**config.mk**
```make
export PLATFORM = ihp-sg13g2
export DESIGN_NAME = server_flat
export DESIGN_NICKNAME = d
export VERILOG_FILES = /design/src/rtl/server_pkg.sv /design/src/rtl/server_if.sv /design/src/rtl/server_pending_slot.sv /design/src/rtl/server.sv /design/src/flat_wrapper.sv
export SDC_FILE = /design/constraint.sdc
export NUM_CORES = 1
export LEC_CHECK = 0
export BUFFER_PORTS_ARGS = -buffer_cell sg13g2_buf_2
export CAP_MARGIN = 30
export CELL_PAD_IN_SITES_DETAIL_PLACEMENT = 1
export CELL_PAD_IN_SITES_GLOBAL_PLACEMENT = 1
export CORE_MARGIN = 20
export CORE_UTILIZATION = 45
export CTS_CLUSTER_SIZE = 5
export DETAILED_ROUTE_END_ITERATION = 10
export PLACE_DENSITY = 0.85
export SLEW_MARGIN = 20
export SYNTH_ARGS = -nofsm -noshare
export SYNTH_HDL_FRONTEND = slang
export SYNTH_SLANG_ARGS = --single-unit
```
**constraint.sdc**
```tcl
create_clock -name clk -period 1.1 [get_ports clk]
set_input_delay 0.055 -clock clk [delete_from_list [all_inputs] [get_ports clk]]
set_output_delay 0.055 -clock clk [all_outputs]
set_load 0.02 [all_outputs]
```
**src/rtl/server_pkg.sv**
```systemverilog
// server_pkg: shared types and defaults for the server responder.
// State encoding, default sizes and the delay-counter width.
package server_pkg;

  typedef enum logic [1:0] {
    IDLE,
    WAIT,
    GRANT,
    SERVE
  } state_t;

  localparam int SIZE_W_DEF     = 3;
  localparam int RESP_DELAY_DEF = 2;
  localparam int DLY_W          = 4;

endpackage

```
**src/rtl/server_if.sv**
```systemverilog
// server_if: client/server request bus.
// master = client side, slave = server side.
interface server_if
  import server_pkg::*;
#(
  parameter int SIZE_W = SIZE_W_DEF
);

  logic              req;
  logic [SIZE_W-1:0] size;
  logic              resp;
  logic              beat;
  logic [SIZE_W-1:0] beat_cnt;
  logic              busy;
  logic              done;
  logic              overflow;

  modport master (
    output req, size,
    input  resp, beat, beat_cnt,
    input  busy, done, overflow
  );

  modport slave (
    input  req, size,
    output resp, beat, beat_cnt,
    output busy, done, overflow
  );

endinterface

```
**src/rtl/server_pending_slot.sv**
```systemverilog
// server_pending_slot: one-entry holding buffer.
// A same-cycle read and write keeps it valid with the new data.
module server_pending_slot
  import server_pkg::*;
#(
  parameter int SIZE_W = SIZE_W_DEF
) (
  input  logic              clk,
  input  logic              rst,
  input  logic              wr_en,
  input  logic [SIZE_W-1:0] wr_data,
  input  logic              rd_en,
  output logic [SIZE_W-1:0] rd_data,
  output logic              valid,
  output logic              full
);

  logic              r_valid;
  logic [SIZE_W-1:0] r_data;

  // Write wins over read so a swap leaves the slot occupied.
  always_ff @(posedge clk or posedge rst) begin
    if (rst) begin
      r_valid <= 1'b0;
      r_data  <= '0;
    end else if (wr_en) begin
      r_valid <= 1'b1;
      r_data  <= wr_data;
    end else if (rd_en) begin
      r_valid <= 1'b0;
    end
  end

  assign rd_data = r_data;
  assign valid   = r_valid;
  assign full    = r_valid;

endmodule

```
**src/rtl/server.sv**
```systemverilog
// server: responder for the req/size/resp handshake.
// Delays, grants, beats out the size, then signals done.
module server
  import server_pkg::*;
#(
  parameter int SIZE_W     = SIZE_W_DEF,
  parameter int RESP_DELAY = RESP_DELAY_DEF
) (
  input  logic     clk,
  input  logic     rst,
  server_if.slave  bus
);

  state_t            r_state;
  logic              r_req_d;
  logic [DLY_W-1:0]  r_dly;
  logic [SIZE_W-1:0] r_size;
  logic [SIZE_W-1:0] r_rem;
  logic              r_resp;
  logic              r_beat;
  logic [SIZE_W-1:0] r_beat_cnt;
  logic              r_busy;
  logic              r_done;
  logic              r_ovf;

  logic              w_edge;
  logic              w_fin;
  logic              w_act;
  logic              w_wr;
  logic              w_rd;
  logic              w_drop;
  logic              w_valid;
  logic              w_full;
  logic [SIZE_W-1:0] w_rd_data;
  logic [SIZE_W-1:0] w_rem_m1;

  assign w_edge   = bus.req & ~r_req_d;
  assign w_fin    = (r_state == SERVE) && (r_rem == '0);
  assign w_act    = (r_state != IDLE);
  assign w_rem_m1 = r_rem - 1'b1;

  // In the done cycle a waiting entry is consumed, freeing room.
  assign w_wr   = w_edge && w_act && (w_fin ? w_valid : !w_full);
  assign w_rd   = w_fin && w_valid;
  assign w_drop = w_edge && w_act && !w_fin && w_full;

  server_pending_slot #(
    .SIZE_W (SIZE_W)
  ) u_slot (
    .clk     (clk),
    .rst     (rst),
    .wr_en   (w_wr),
    .wr_data (bus.size),
    .rd_en   (w_rd),
    .rd_data (w_rd_data),
    .valid   (w_valid),
    .full    (w_full)
  );

  // FSM, counters and next-cycle registered outputs.
  always_ff @(posedge clk or posedge rst) begin
    if (rst) begin
      r_state    <= IDLE;
      r_req_d    <= 1'b0;
      r_dly      <= '0;
      r_size     <= '0;
      r_rem      <= '0;
      r_resp     <= 1'b0;
      r_beat     <= 1'b0;
      r_beat_cnt <= '0;
      r_busy     <= 1'b0;
      r_done     <= 1'b0;
      r_ovf      <= 1'b0;
    end else begin
      r_req_d    <= bus.req;
      r_resp     <= 1'b0;
      r_beat     <= 1'b0;
      r_beat_cnt <= '0;
      r_done     <= 1'b0;
      if (w_drop)
        r_ovf <= 1'b1;
      unique case (r_state)
        IDLE: begin
          if (w_edge) begin
            r_size  <= bus.size;
            r_dly   <= DLY_W'(RESP_DELAY);
            r_state <= WAIT;
            r_busy  <= 1'b1;
          end
        end
        WAIT: begin
          if (r_dly == '0) begin
            r_state <= GRANT;
            r_resp  <= 1'b1;
          end else begin
            r_dly <= r_dly - 1'b1;
          end
        end
        GRANT: begin
          r_rem   <= r_size;
          r_state <= SERVE;
          if (r_size == '0)
            r_done <= 1'b1;
          else
            r_beat <= 1'b1;
        end
        SERVE: begin
          if (w_fin) begin
            if (w_valid) begin
              r_size  <= w_rd_data;
              r_dly   <= DLY_W'(RESP_DELAY);
              r_state <= WAIT;
            end else if (w_edge) begin
              r_size  <= bus.size;
              r_dly   <= DLY_W'(RESP_DELAY);
              r_state <= WAIT;
            end else begin
              r_state <= IDLE;
              r_busy  <= 1'b0;
            end
          end else begin
            r_rem <= w_rem_m1;
            if (w_rem_m1 == '0) begin
              r_done <= 1'b1;
            end else begin
              r_beat     <= 1'b1;
              r_beat_cnt <= r_size - w_rem_m1;
            end
          end
        end
        default: r_state <= IDLE;
      endcase
    end
  end

  assign bus.resp     = r_resp;
  assign bus.beat     = r_beat;
  assign bus.beat_cnt = r_beat_cnt;
  assign bus.busy     = r_busy;
  assign bus.done     = r_done;
  assign bus.overflow = r_ovf;

endmodule
```
**src/flat_wrapper.sv**
```systemverilog
// flat-port wrapper written by rule: the top's interface ports become plain ports
module server_flat import server_pkg::*;
#(
  parameter int SIZE_W     = SIZE_W_DEF,
  parameter int RESP_DELAY = RESP_DELAY_DEF
)
  (clk, rst, bus_req, bus_size, bus_resp, bus_beat, bus_beat_cnt, bus_busy, bus_done, bus_overflow);
  server_if #(.SIZE_W(SIZE_W)) bus_i ();
  input  logic clk;
  input  logic rst;
  input wire logic [$bits(bus_i.req)-1:0] bus_req;
  input wire logic [$bits(bus_i.size)-1:0] bus_size;
  output wire logic [$bits(bus_i.resp)-1:0] bus_resp;
  output wire logic [$bits(bus_i.beat)-1:0] bus_beat;
  output wire logic [$bits(bus_i.beat_cnt)-1:0] bus_beat_cnt;
  output wire logic [$bits(bus_i.busy)-1:0] bus_busy;
  output wire logic [$bits(bus_i.done)-1:0] bus_done;
  output wire logic [$bits(bus_i.overflow)-1:0] bus_overflow;
  assign bus_i.req = bus_req;
  assign bus_i.size = bus_size;
  assign bus_resp = bus_i.resp;
  assign bus_beat = bus_i.beat;
  assign bus_beat_cnt = bus_i.beat_cnt;
  assign bus_busy = bus_i.busy;
  assign bus_done = bus_i.done;
  assign bus_overflow = bus_i.overflow;
  server #(.SIZE_W(SIZE_W), .RESP_DELAY(RESP_DELAY)) u_core (.clk(clk), .rst(rst), .bus(bus_i));
endmodule
```
**ihp-sg13g2_excerpts/config.mk**
```make
# Some lines of ihp-sg13g2/config.mk
# A value set with ?= is a default, which the design's own settings replace.
export DONT_USE_CELLS += \
sg13g2_lgcp_1 \
sg13g2_sighold \
sg13g2_slgcp_1 \
sg13g2_dfrbp_2
export CORE_MARGIN ?= 17.5
export PLACE_DENSITY ?= 0.65
export MIN_ROUTING_LAYER    ?= Metal2
export MAX_ROUTING_LAYER    ?= Metal5
```
**ihp-sg13g2_excerpts/tech.lef**
```lef
# Some lines of ihp-sg13g2/lef/sg13g2_tech.lef
LAYER Metal2
  TYPE ROUTING ;
  DIRECTION VERTICAL ;
  PITCH 0.48 ;
  WIDTH 0.20 ;
END Metal2
LAYER Metal3
  TYPE ROUTING ;
  DIRECTION HORIZONTAL ;
  PITCH 0.42 ;
  WIDTH 0.20 ;
END Metal3
LAYER Metal4
  TYPE ROUTING ;
  DIRECTION VERTICAL ;
  PITCH 0.48 ;
  WIDTH 0.20 ;
END Metal4
LAYER Metal5
  TYPE ROUTING ;
  DIRECTION HORIZONTAL ;
  PITCH 0.42 ;
  WIDTH 0.20 ;
END Metal5
# Some lines of ihp-sg13g2/lef/sg13g2_stdcell.lef
SITE CoreSite
  CLASS CORE ;
  SIZE 0.48 BY 3.78 ;
END CoreSite
```
**ihp-sg13g2_excerpts/setRC.tcl**
```tcl
# Some lines of ihp-sg13g2/setRC.tcl
# Resistance in kohm and capacitance in pF, per um of wire. Final timing uses extracted values instead.
set_layer_rc -layer Metal2 -resistance 2.53519E-03 -capacitance 1.69121E-04
set_layer_rc -layer Metal3 -resistance 1.54329E-03 -capacitance 1.82832E-04
set_layer_rc -layer Metal4 -resistance 6.31424E-04 -capacitance 1.66454E-04
set_layer_rc -layer Metal5 -resistance 6.84051E-04 -capacitance 8.57431E-05
set_wire_rc -signal -resistance 2.07259E-03 -capacitance 1.73072E-04
set_wire_rc -clock -resistance 2.48603E-03 -capacitance 1.44812E-04
```
**ihp-sg13g2_excerpts/cells.lib**
```liberty
/* Excerpt of the cell library that the flow read, with its values unchanged. Cells: for some kinds
   of gate, the type with the most instances after synthesis of the first run. Some cells of the
   worst setup path after layout of the first run are included. Some of that path's arcs have their
   delay table, with only the index points near the path's slews and loads. Where several tables fit
   an arc's edges, the slowest sets its delay; tables that set no delay on this path are left out.
   Further tables are examples, with their first few index points only. Other cells, attributes and
   tables are omitted. */
/* ihp-sg13g2/lib/sg13g2_stdcell_typ_1p20V_25C.lib */
library (sg13g2_stdcell_typ_1p20V_25C) {
  delay_model : table_lookup;
  capacitive_load_unit (1,pf);
  leakage_power_unit : "1pW";
  time_unit : "1ns";
  voltage_unit : "1V";
  nom_temperature : 25;
  nom_voltage : 1.2;
  operating_conditions (sg13g2_stdcell_typ_1p20V_25C) {
    process : 1;
    temperature : 25;
    voltage : 1.2;
  }
  power_lut_template (POWER_7x7ds1) {
    variable_1 : input_transition_time;
    variable_2 : total_output_net_capacitance;
  }
  lu_table_template (TIMING_DELAY_7x7ds1) {
    variable_1 : input_net_transition;
    variable_2 : total_output_net_capacitance;
  }
  power_lut_template (passive_POWER_7x1ds1) {
    variable_1 : input_transition_time;
  }
  cell (sg13g2_and2_1) {
    area : 9.072;
    pin (X) {
      direction : "output";
      function : "(A*B)";
      timing () {
        related_pin : "B";
        timing_sense : positive_unate;
        timing_type : combinational;
        cell_rise (TIMING_DELAY_7x7ds1) {
          index_1 ("0.0966, 0.174, 0.3294");
          index_2 ("0.001, 0.0234");
          values ( \
            "0.101782, 0.171414", \
            "0.12286, 0.19369", \
            "0.153264, 0.226618" \
          );
        }
      }
    }
    pin (A) {
      direction : "input";
      capacitance : 0.00254256;
    }
    pin (B) {
      direction : "input";
      capacitance : 0.00253612;
    }
  }
  cell (sg13g2_buf_1) {
    area : 7.2576;
    pin (X) {
      direction : "output";
      function : "A";
      timing () {
        related_pin : "A";
        timing_sense : positive_unate;
        timing_type : combinational;
        cell_rise (TIMING_DELAY_7x7ds1) {
          index_1 ("0.0186, 0.0966");
          index_2 ("0.001, 0.0234");
          values ( \
            "0.0497009, 0.115315", \
            "0.0829743, 0.149228" \
          );
        }
      }
    }
    pin (A) {
      direction : "input";
      capacitance : 0.00226339;
    }
  }
  cell (sg13g2_dfrbpq_1) {
    area : 48.9888;
    cell_leakage_power : 510.516;
    pin (Q) {
      direction : "output";
      function : "IQ";
      timing () {
        related_pin : "CLK";
        timing_sense : non_unate;
        timing_type : rising_edge;
        cell_rise (TIMING_DELAY_7x7ds1) {
          index_1 ("0.0186, 0.0966");
          index_2 ("0.0234, 0.039");
          values ( \
            "0.221556, 0.264872", \
            "0.259702, 0.303134" \
          );
        }
      }
    }
    pin (CLK) {
      direction : "input";
      capacitance : 0.00276968;
      internal_power () {
        rise_power (passive_POWER_7x1ds1) {
          index_1 ("0.0186, 0.0966");
          values ( \
            "0.0110468, 0.0106605" \
          );
        }
      }
    }
    pin (D) {
      direction : "input";
      capacitance : 0.00141962;
    }
    pin (RESET_B) {
      direction : "input";
      capacitance : 0.00508666;
    }
    ff (IQ,IQN) {
      clear : "RESET_B'";
      clocked_on : "CLK";
      next_state : "D";
    }
  }
  cell (sg13g2_mux2_1) {
    area : 18.144;
    pin (X) {
      direction : "output";
      function : "(!S*A0)+(S*A1)";
      timing () {
        related_pin : "S";
        timing_sense : negative_unate;
        timing_type : combinational;
        when : "(A0 * !A1)";
        cell_fall (TIMING_DELAY_7x7ds1) {
          index_1 ("0.0186, 0.0966, 0.174");
          index_2 ("0.001, 0.0234, 0.039");
          values ( \
            "0.138607, 0.204684, 0.240811", \
            "0.171992, 0.237997, 0.274246", \
            "0.193266, 0.259153, 0.295551" \
          );
        }
      }
    }
    pin (A0) {
      direction : "input";
      capacitance : 0.00278055;
    }
    pin (A1) {
      direction : "input";
      capacitance : 0.00288461;
    }
    pin (S) {
      direction : "input";
      capacitance : 0.00505031;
    }
  }
  cell (sg13g2_nand4_1) {
    area : 10.8864;
    pin (Y) {
      direction : "output";
      function : "!(A*B*C*D)";
      timing () {
        related_pin : "D";
        timing_sense : negative_unate;
        timing_type : combinational;
        cell_rise (TIMING_DELAY_7x7ds1) {
          index_1 ("0.0966, 0.174, 0.3294");
          index_2 ("0.001, 0.0234, 0.039");
          values ( \
            "0.0675785, 0.143957, 0.188561", \
            "0.0875561, 0.180406, 0.228904", \
            "0.114669, 0.238489, 0.297781" \
          );
        }
      }
    }
    pin (A) {
      direction : "input";
      capacitance : 0.00287103;
    }
    pin (B) {
      direction : "input";
      capacitance : 0.00301034;
    }
    pin (C) {
      direction : "input";
      capacitance : 0.00302907;
    }
    pin (D) {
      direction : "input";
      capacitance : 0.00299934;
    }
  }
  cell (sg13g2_nor2_1) {
    area : 7.2576;
    cell_leakage_power : 82.9235;
    pin (Y) {
      direction : "output";
      function : "!(A+B)";
    }
    pin (A) {
      direction : "input";
      capacitance : 0.00304068;
    }
    pin (B) {
      direction : "input";
      capacitance : 0.00291906;
    }
  }
  cell (sg13g2_o21ai_1) {
    area : 9.072;
    cell_leakage_power : 126.64;
    pin (Y) {
      direction : "output";
      function : "!((A1+A2)*B1)";
      internal_power () {
        related_pin : "B1";
        rise_power (POWER_7x7ds1) {
          index_1 ("0.0186, 0.0966, 0.174");
          index_2 ("0.001, 0.0234");
          values ( \
            "0.00172614, 0.00224959", \
            "0.00156982, 0.00200902", \
            "0.00172095, 0.00186158" \
          );
        }
      }
    }
    pin (A1) {
      direction : "input";
      capacitance : 0.00337155;
    }
    pin (A2) {
      direction : "input";
      capacitance : 0.0033406;
    }
    pin (B1) {
      direction : "input";
      capacitance : 0.00320963;
    }
  }
}
```
# ---- Use of the excerpt's cells after synthesis of the first run
# cell_type count total_area_um2
set synth_cells_by_type {}
lappend synth_cells_by_type {dfrbpq_1 25 1224.7}
lappend synth_cells_by_type {o21ai_1 15 136.1}
lappend synth_cells_by_type {nor2_1 10 72.6}
lappend synth_cells_by_type {mux2_1 3 54.4}
lappend synth_cells_by_type {and2_1 3 27.2}
lappend synth_cells_by_type {nand4_1 1 10.9}
lappend synth_cells_by_type {{types not in the excerpt (22)} 77 778.2}
lappend synth_cells_by_type {{all cells} 134 2304.1}

# ---- Slew, load and delay along the final worst setup path of the first run
# With extracted wires. A load is pins plus wire; the timer also models wire resistance, so a delay can differ from the table's value at that load.
dict set report layout_path_start {
  path_kind {register to register}
  launch_clock_arrival_ns 0.1991
}
# cell_type pins edges wire_delay_in_ns input_slew_ns fanout load_cap_pF arc_delay_ns t_out_ns
set layout_arcs {}
lappend layout_arcs {dfrbpq_1 CLK->Q rise->rise 0.0000 0.0505 6 0.0254 0.2427 0.4418}
lappend layout_arcs {and2_1 B->X rise->rise 0.0002 0.1091 4 0.0225 0.1722 0.6143}
lappend layout_arcs {nand3b_1 C->Y rise->fall 0.0002 0.1015 2 0.0084 0.1334 0.7479}
lappend layout_arcs {nand4_1 D->Y fall->rise 0.0000 0.1023 2 0.0072 0.0906 0.8386}
lappend layout_arcs {buf_1 A->X rise->rise 0.0000 0.0664 2 0.0128 0.1046 0.9433}
lappend layout_arcs {mux2_1 S->X rise->fall 0.0001 0.0609 1 0.0029 0.1623 1.1057}
dict set report layout_capture {
  t_arrival_ns 1.1057
  required_time_ns 1.1825
  path_slack_ns 0.0768
}

==> out/results.tsv, run 1 <==
metric	value	unit
average cell area after synthesis	17.2	um2
status	completed	
synth warn	1	
DP Worst Slack	0.0501	ns
vias in the first global route	1127	
die area	12400	um2
Cell Area, Placed	2450	um2
Fin Setup TNS	0	ns
fillcell total	337	
IO buf count	13	
DRC	0	
CP Data Required Time	1.18	ns
pins over their slew limit	0	
CTS tree	built	
GR Util All Layers	5.12	%
CTS root buf	buf_4	
1st-iter DRT viols	38	
actual slew at the worst max-slew pin	0.288	ns
cell row count	18	
final instance area	2570	um2
average vias per placed instance	6.11	
PwrDens	1320	nW/um2
most frequent cells in the layout	24 x dfrbpq_1, 17 x buf_1, 15 x o21ai_1	
top sig layer	Metal4	
synth top area cells	dfrbpq_1 53%, o21ai_1 5.9%, a21oi_1 3.1%, nor2_1 3.1%, buf_8 3.1%	
Final Setup Violations	0	
CP startpoint kind	flop	
initial core utilization	47.7	%
max_slew headroom	88.5	%
Critical Path AT	1.11	ns
ys flop type	dfrbpq_1	
Critical-path top delay cell	dfrbpq_1	
Peak Freq	0.977	GHz
Cell Chain, Critical Path	and2_1, nand3b_1, nand4_1, buf_1, mux2_1	
WL/cell	24.8	um
CP bufs+invs	1	
register bit total from synthesis	25	
Clock Sinks	25	
Peak VDD IR	6.74	mV
CP delay by family, top	simple AND/OR/NAND/NOR gates	
cell area after synthesis	2300	um2
cells after synthesis	134	
WS Path Type	flop to flop	
Clock Pin Slew Worst Setup and Hold Paths	0.05	ns
Max Root-Sink Buffers	2	
core footprint	4830	um2
Max H-tree Level	2	
CTS Buf Count	5	
HPWL Detailed	3240	um
final setup skew	0.00505	ns
wire length on Metal2	2320	um
layout cell share with drive strength beyond 1	13.6	%
CP peak stage delay	0.24	ns
endpoint class of the critical path	flop	
Pleak	137	nW
crit path time final	1.02	ns
synth unique cells	28	
Max-cap violations	0	
gpl congestion	0.489	
area share of the largest cell type after synthesis	53.2	%
Final WS setup	0.0768	ns
syn nets	140	
Die Span X	112	um
area leader, netlist	dfrbpq_1	
Clock Latency Late Sink	0.20	ns
first-pass GRT wire length	6820	um
Hold Crit Class	primary input to flop	
post-synthesis sequential area ratio	53.2	%
die height	112	um
global route total overflow	0	
I/O pin cnt	14	
antenna viol nets, final	0	
maximum fanout along the worst path	6	
Final Cycle Share	93.0	%
commonest non-fill, non-tap cell in the layout	dfrbpq_1	
vias	1032	
Metal4 wire length	99	um
initial antenna violation count	0	
Final Hold Vio Count	0	
WL Metal3	1770	um
# Taps	0	
drt total wl	4190	um
pins over their fanout limit	0	
Area Overhead vs Synth	11.7	%
largest net degree at the start of global routing	9	
n_diodes	0	
nets@finish	174	
drt first pass iters	4	
## cell families after synthesis
| group | synth area share [%] |
|---|---|
| AO/OA/AOI/OAI | 12.0 |
| XOR/XNOR | 2.52 |
| buffers and inverters | 5.35 |
| flip-flops | 53.2 |
| multiplexers | 2.36 |
| AND/OR/NAND/NOR | 24.6 |
## Yosys cell counts (4+ instances only)
cell type  count
nand3_1        7
o21ai_1       15
a22oi_1        4
nand2_1        8
nor3_1         6
nor2_1        10
dfrbpq_1      25
inv_1          8
a21oi_1        8
or2_1          7
nand3b_1       4
nand2b_1       5
## worst paths after layout
kind	startpoint	to	slack (ns)	depth (start not counted)
hold reg to reg	u_core.bus.overflow	u_core.bus.overflow	0.29	1
setup reg to reg	u_core.r_state[0]	u_core.u_slot.rd_data[1]	0.08	5
setup / recovery	u_core.r_state[0]	u_core.u_slot.rd_data[1]	0.08	5
min in group asynchronous	rst	u_core.r_state[1]	0.18	2
max in group asynchronous	rst	u_core.r_size[0]	0.66	3
hold / removal	bus_size[2]	u_core.u_slot.rd_data[2]	0.05	2
## state kept, by name, indices dropped and copies added, names as in the netlist, 2 cells and up
| register | count |
|---|---|
| u_core.bus.beat_cnt | 3 |
| u_core.u_slot.rd_data | 3 |
| u_core.r_dly | 4 |
| u_core.r_rem | 3 |
| u_core.r_size | 3 |
| u_core.r_state | 2 |
## report_power, final
part | internal, mW | total (mW) | switching (mW)
registers | 1.67 | 1.85 | 0.174
logic | 0.506 | 1.16 | 0.650
clock network | 0.176 | 0.383 | 0.207
total | 2.35 | 3.38 | 1.03
## repair_timing
action	in CTS	in global routing
gates resized for setup	0	1
setup buffers	0	2
hold buffers	1	0
endpoints found under the hold margin	1	0
endpoints found under the setup margin	0	3
## per-stage QoR
| stage | std cells | util (%) | hold WS (ns) | power [mW] |
|---|---|---|---|---|
| 2_1_floorplan | 134 | - | 0.0872 | 2.72 |
| 3_3_place_gp | 158 | 50.7 | 0.159 | 2.92 |
| 3_5_place_dp | 158 | 50.7 | 0.165 | 3.00 |
| 4_1_cts | 167 | 52.9 | 0.0461 | 3.40 |
| 5_1_grt | 169 | 53.2 | 0.0376 | 3.60 |
| 6_report | 169 | 53.2 | 0.0536 | 3.38 |
## area by class of cell
class,instances,area [um2],share of cell area [%]
Clock inverter,3,16.3,0.635
Timing Repair Buffer,31,258,10.0
Sequential cell,25,1230,47.7
Clock buffer,5,72.6,2.82
Multi-Input combinational cell,97,956,37.2
Inverter,8,43.5,1.69
## per-layer routing
layer	vias up	track usage, %
Metal5	-	0
Metal2	475	14.2
Metal4	0	0
Metal1	547	-
Metal3	10	7.18
## worst reg2reg max path: stages, from the launching register on
cell and delay (ns):
dfrbpq_1 0.24, and2_1 0.17, nand3b_1 0.13, nand4_1 0.09
buf_1 0.10, mux2_1 0.16
Power figures use the tool's default switching activity.
==> inputs of run 2 (changes only) <==
--- a/config.mk
+++ b/config.mk
@@ -13,7 +13,7 @@
 export CORE_UTILIZATION = 45
 export CTS_CLUSTER_SIZE = 5
 export DETAILED_ROUTE_END_ITERATION = 10
-export PLACE_DENSITY = 0.85
+export PLACE_DENSITY = 0.89
 export SLEW_MARGIN = 20
 export SYNTH_ARGS = -nofsm -noshare
 export SYNTH_HDL_FRONTEND = slang
==> run 2 against run 1 <==
Wire length fell by 4.5%. Critical path depth fell by 1. Clock-buffer cell count unchanged. Largest power group unchanged. Non-clock buffer count fell by 3. First-iteration DRC count rose by 42%. Worst setup slack got worse by 0.0041 ns. Global-route usage fell by 0.31 points. Sequential power hardly changed. Critical endpoint is now u_core.u_slot.rd_data[2]. Combinational power about the same. Flip-flop and latch count is the same.
==> out/results.tsv, run 2 (same netlist as run 1, synthesis figures left out) <==
metric	value	unit	change
Peak VDD IR	11.7	mV	+74%
Clock Latency Late Sink	0.19	ns	about the same
Pleak	137	nW	-0.21%
footprint of the multi-input gates	956	um2	unchanged
HPWL Detailed	3150	um	-2.6%
pins over their slew limit	0		unchanged
core footprint	4830	um2	unchanged
cell row count	18		unchanged
endpoint class of the critical path	flop		
largest net degree at the start of global routing	9		unchanged
Area Overhead vs Synth	10.8	%	
layout cell share with drive strength beyond 1	14.5	%	+0.85 points
Cell Area, Placed	2440	um2	-0.30%
Critical Path AT	1.11	ns	about the same
Final Hold Vio Count	0		unchanged
DRC	0		unchanged
most frequent cells in the layout	23 x dfrbpq_1, 15 x o21ai_1, 14 x buf_1		
Max-cap violations	0		unchanged
Largest register FFs	4		unchanged
average vias per placed instance	6.12		+0.23%
actual slew at the worst max-slew pin	0.248	ns	-0.0398 ns
Final Cycle Share	93.4	%	+0.37 points
FF/Latch Area	1230	um2	+0.15%
Final Setup Violations	0		unchanged
fillcell total	341		+1.2%
CTS tree	built		
dpl cells	157		-0.63%
commonest non-fill, non-tap cell in the layout	dfrbpq_1		
status	completed		
Clock Pin Slew Worst Setup and Hold Paths	0.05	ns	about the same
vias in the first global route	1085		-3.7%
Final WS setup	0.0727	ns	-0.00408 ns
drt total wl	4000	um	-4.5%
Largest Register	u_core.r_dly		
WL/cell	24.1	um	-2.8%
CTS Buf Count	5		unchanged
CP peak stage delay	0.24	ns	about the same
final instance area	2550	um2	-0.78%
vias	1016		-1.6%
Clock Sinks	25		unchanged
Cell Chain, Critical Path	or3_1, o21ai_1, nand4_1, mux2_1		
Max Root-Sink Buffers	2		unchanged
die height	112	um	unchanged
DP Worst Slack	0.0447	ns	-0.00542 ns
Hold Crit Class	primary input to flop		
Critical-path top delay cell	nand4_1		
WS Path Type	flop to flop		
first-pass GRT wire length	6650	um	-2.5%
max_slew headroom	90.1	%	+1.6 points
pins over their fanout limit	0		unchanged
Max H-tree Level	2		unchanged
nets@finish	171		-1.7%
Non-Filler Instances	166		-1.8%
crit path time final	1.03	ns	+0.00408 ns
PwrDens	1320	nW/um2	+0.19%
gpl congestion	0.474		-3.0%
RSZ-0062 raised after global routing	no		
GR Util All Layers	4.81	%	-0.31 points
antenna viol nets, final	0		unchanged
1st-iter DRT viols	54		+42%
initial core utilization	47.7	%	unchanged
I/O pin cnt	14		unchanged
CP Data Required Time	1.18	ns	about the same
Die Span X	112	um	unchanged
Fin Setup TNS	0	ns	unchanged
IO buf count	13		unchanged
n_diodes	0		unchanged
die area	12400	um2	unchanged
initial antenna violation count	0		unchanged
Peak Freq	0.973	GHz	-0.40%
# Taps	0		unchanged
global route total overflow	0		unchanged
CP startpoint kind	flop		
final setup skew	0.00284	ns	-0.00221 ns
CTS root buf	buf_4		
drt first pass iters	4		unchanged
maximum fanout along the worst path	3		-3
Post-CTS Setup Bufs	0		unchanged
[run 2: cell count changes in the layout (fill, tap and decap cells not counted)]
cell / delta
buf_1: -3
dfrbpq_1: -1
dfrbpq_2: +1
[run 2: stage by stage]
step / power [mW] / utilization [%] / hold slack [ns]
after floorplan: 2.72 / - / 0.0872
after CTS: 3.38 / 52.7 / 0.0502
after global routing: 3.58 / 52.8 / 0.0462
final: 3.37 / 52.8 / 0.0609
after detailed placement: 2.99 / 50.6 / 0.161
after global placement: 2.92 / 50.6 / 0.159
[run 2: worst max-delay path: cells and delay by family, from the launching register on]
| family | cells | cell delay [ns] |
|---|---|---|
| AOI/OAI and AO/OA | 1 | 0.10 |
| and+or+nand+nor | 2 | 0.41 |
| muxes | 1 | 0.19 |
| DFF | 1 | 0.21 |
[run 2: worst paths after layout]
check                                    start                  endpoint  slack, ns  depth (start not counted)
setup / recovery               u_core.r_rem[2]  u_core.u_slot.rd_data[2]       0.07                          4
hold reg to reg            u_core.bus.overflow       u_core.bus.overflow       0.31                          1
max in group asynchronous                  rst  u_core.u_slot.rd_data[2]       0.62                          3
hold / removal                     bus_size[0]  u_core.u_slot.rd_data[0]       0.06                          2
setup reg to reg               u_core.r_rem[2]  u_core.u_slot.rd_data[2]       0.07                          4
min in group asynchronous                  rst           u_core.r_rem[0]       0.22                          2
[run 2: cell type report]
| cell class | count | share of cell area, % |
|---|---|---|
| clock buffer | 5 | 2.84 |
| clock inverter | 3 | 0.640 |
| inverter | 8 | 1.71 |
| multi-input combinational | 97 | 37.5 |
| sequential | 25 | 48.1 |
| timing repair buffer | 28 | 9.24 |
[run 2: power by group]
group | switching (mW) | internal, mW
sequential | 0.172 | 1.68
combinational | 0.641 | 0.502
clock | 0.199 | 0.176
[run 2: layer usage]
metal	wire length, um	share of wire [%]	global-route usage (%)	vias up
Metal5	0	0	0	-
Metal1	-	-	-	539
Metal2	2260	57	12.9	461
Metal4	75	1.9	0	0
Metal3	1660	41	7.13	16
[run 2: repair_timing]
item / in CTS / in global routing
hold endpoints to repair: 1 / 0
resized for setup: 0 / 2
hold buffers: 1 / 0
setup endpoints to repair: 0 / 5
==> inputs of run 3 (changes only) <==
==> constraint.sdc (replaced) <==
create_clock -name clk -period 1.31 [get_ports clk]
set_input_delay 0.0655 -clock clk [delete_from_list [all_inputs] [get_ports clk]]
set_output_delay 0.0655 -clock clk [all_outputs]
set_load 0.02 [all_outputs]
==> run 3 against run 2 <==
Global-route usage increased by 0.23 points. Non-clock buffer count is 5 lower. Clock power fell by 17%. Flip-flop and latch count unchanged. Clock-buffer cell count did not move. Sequential share of layout area grew 0.62 points. Clock skew decreased by 0.00060 ns. Final area down 1.6%. Total power decreased by 17%. Die area unchanged. Critical path depth did not move. Combinational power is 19% lower. Critical endpoint unchanged.
==> out/results.tsv, run 3 (same netlist as run 1, synthesis figures left out) <==
metric	value	unit	change
status	completed		
Final Hold Vio Count	0		unchanged
Worst path depth	4		unchanged
largest net degree at the start of global routing	9		unchanged
Cell Chain, Critical Path	or3_1, o21ai_1, nand4_1, mux2_1		
Die Span X	112	um	unchanged
initial antenna violation count	0		unchanged
post_cts resized	0		unchanged
# Taps	0		unchanged
Metal4 wire length	73	um	-2.7%
GR Util All Layers	5.04	%	+0.23 points
IO buf count	13		unchanged
CP Data Required Time	1.39	ns	+0.21 ns
Critical-path top delay cell	nand4_1		
CP startpoint kind	flop		
commonest non-fill, non-tap cell in the layout	dfrbpq_1		
crit path time final	1.15	ns	+0.122 ns
setup slack, reg-to-reg	0.16	ns	+0.09 ns
Max-cap violations	0		unchanged
DRC	0		unchanged
worst setup path start	u_core.r_rem[2]		
most frequent cells in the layout	25 x dfrbpq_1, 15 x o21ai_1, 13 x buf_2		
CTS tree	built		
CTS Buf Count	5		unchanged
Post-CTS Setup Bufs	0		unchanged
average vias per placed instance	6.33		+3.4%
RR Endpoint	u_core.u_slot.rd_data[2]		
vias	1019		+0.30%
Largest register FFs	4		unchanged
pins over their fanout limit	0		unchanged
I/O pin cnt	14		unchanged
Pleak	139	nW	+1.8%
Tot Pwr	2.79	mW	-17%
CP delay by family, top	simple AND/OR/NAND/NOR gates		
Peak Freq	0.870	GHz	-11%
RSZ-0062 raised after global routing	no		
fillcell total	342		+0.29%
# hold bufs at CTS	1		unchanged
wire length on Metal2	2270	um	+0.44%
initial core utilization	47.7	%	unchanged
Final Cycle Share	87.8	%	-5.6 points
vias in the first global route	1110		+2.3%
Clock Latency Late Sink	0.19	ns	about the same
drt total wl	4050	um	+1.3%
WL Metal3	1700	um	+2.6%
die area	12400	um2	unchanged
CP peak stage delay	0.27	ns	+0.03 ns
max_slew headroom	89.4	%	-0.73 points
Max H-tree Level	2		unchanged
PwrDens	1110	nW/um2	-16%
Hold Crit Class	primary input to flop		
gpl congestion	0.474		about the same
core footprint	4830	um2	unchanged
Final Setup Violations	0		unchanged
antenna viol nets, final	0		unchanged
layout cell share with drive strength beyond 1	13.7	%	-0.79 points
CTS root buf	buf_4		
n_diodes	0		unchanged
pins over their slew limit	0		unchanged
1st-iter DRT viols	61		+13%
final core occ	52.0	%	-0.83 points
maximum fanout along the worst path	7		+4
first-pass GRT wire length	6880	um	+3.6%
final instance area	2510	um2	-1.6%
end of the critical path	u_core.u_slot.rd_data[2]		
drt first pass iters	4		unchanged
final setup skew	0.00224	ns	-0.000597 ns
endpoint class of the critical path	flop		
CP bufs+invs	0		unchanged
Area Overhead vs Synth	9.05	%	
Cell Area, Placed	2410	um2	-1.5%
global route total overflow	0		unchanged
Max Root-Sink Buffers	2		unchanged
worst r2r path cells	4		unchanged
HPWL Detailed	3180	um	+0.86%
Clock Sinks	25		unchanged
WL/cell	25.1	um	+4.4%
Fin Setup TNS	0	ns	unchanged
actual slew at the worst max-slew pin	0.267	ns	+0.0183 ns
WS Path Type	flop to flop		
Clock Pin Slew Worst Setup and Hold Paths	0.05	ns	about the same
Peak VDD IR	6.61	mV	-43%
cell row count	18		unchanged
Critical Path AT	1.23	ns	+0.12 ns
nets@finish	166		-2.9%
Largest Register	u_core.r_dly		
RR Startpoint	u_core.r_rem[2]		
die height	112	um	unchanged
## run 3: cell count changes in the layout (fill, tap and decap cells not counted)
cell	delta
buf_1	-5
dfrbpq_1	+2
dfrbpq_2	-2
## run 3: how the worst min path moves through the flow
stage / startpoint / endpoint / slack (ns) / depth (start not counted)
2_1_floorplan: bus_req / u_core.r_req_d / 0.1 / 0
3_3_place_gp: bus_req / u_core.r_req_d / 0.17 / 1
3_5_place_dp: bus_req / u_core.r_req_d / 0.17 / 1
4_1_cts: bus_size[0] / u_core.u_slot.rd_data[0] / 0.06 / 2
5_1_grt: bus_size[0] / u_core.u_slot.rd_data[0] / 0.06 / 2
6_report: bus_size[0] / u_core.u_slot.rd_data[0] / 0.07 / 2
## run 3: per-layer routing
| layer | global-route usage, % | vias to the layer above | part of all wire, % |
|---|---|---|---|
| Metal5 | 0 | - | 0 |
| Metal4 | 0 | 0 | 1.8 |
| Metal3 | 7.27 | 15 | 42 |
| Metal2 | 13.8 | 472 | 56 |
| Metal1 | - | 532 | - |
## run 3: worst register-to-register path: stages (launching register included)
cell	delay, ns
dfrbpq_1	0.25
or3_1	0.20
o21ai_1	0.12
nand4_1	0.27
mux2_1	0.20
## run 3: layout make-up
| class | count | area [um2] | share of cell area [%] |
|---|---|---|---|
| multi-input cells | 97 | 956 | 38.1 |
| clock buffers | 5 | 72.6 | 2.89 |
| repair buffers | 23 | 200 | 7.94 |
| inverters | 8 | 43.5 | 1.73 |
| flip-flops and latches | 25 | 1220 | 48.7 |
| clock inverters | 3 | 16.3 | 0.650 |
## run 3: report_power, final
part | internal (mW) | switching (mW)
clock | 0.148 | 0.164
combinational | 0.399 | 0.522
sequential | 1.40 | 0.155
## run 3: metrics by stage
stage	hold WS, ns	setup WS, ns	std cells
3_3_place_gp	0.169	0.283	152
2_1_floorplan	0.0977	0.316	134
6_report	0.0747	0.160	161
4_1_cts	0.0625	0.180	161
3_5_place_dp	0.174	0.199	152
5_1_grt	0.0583	0.116	161
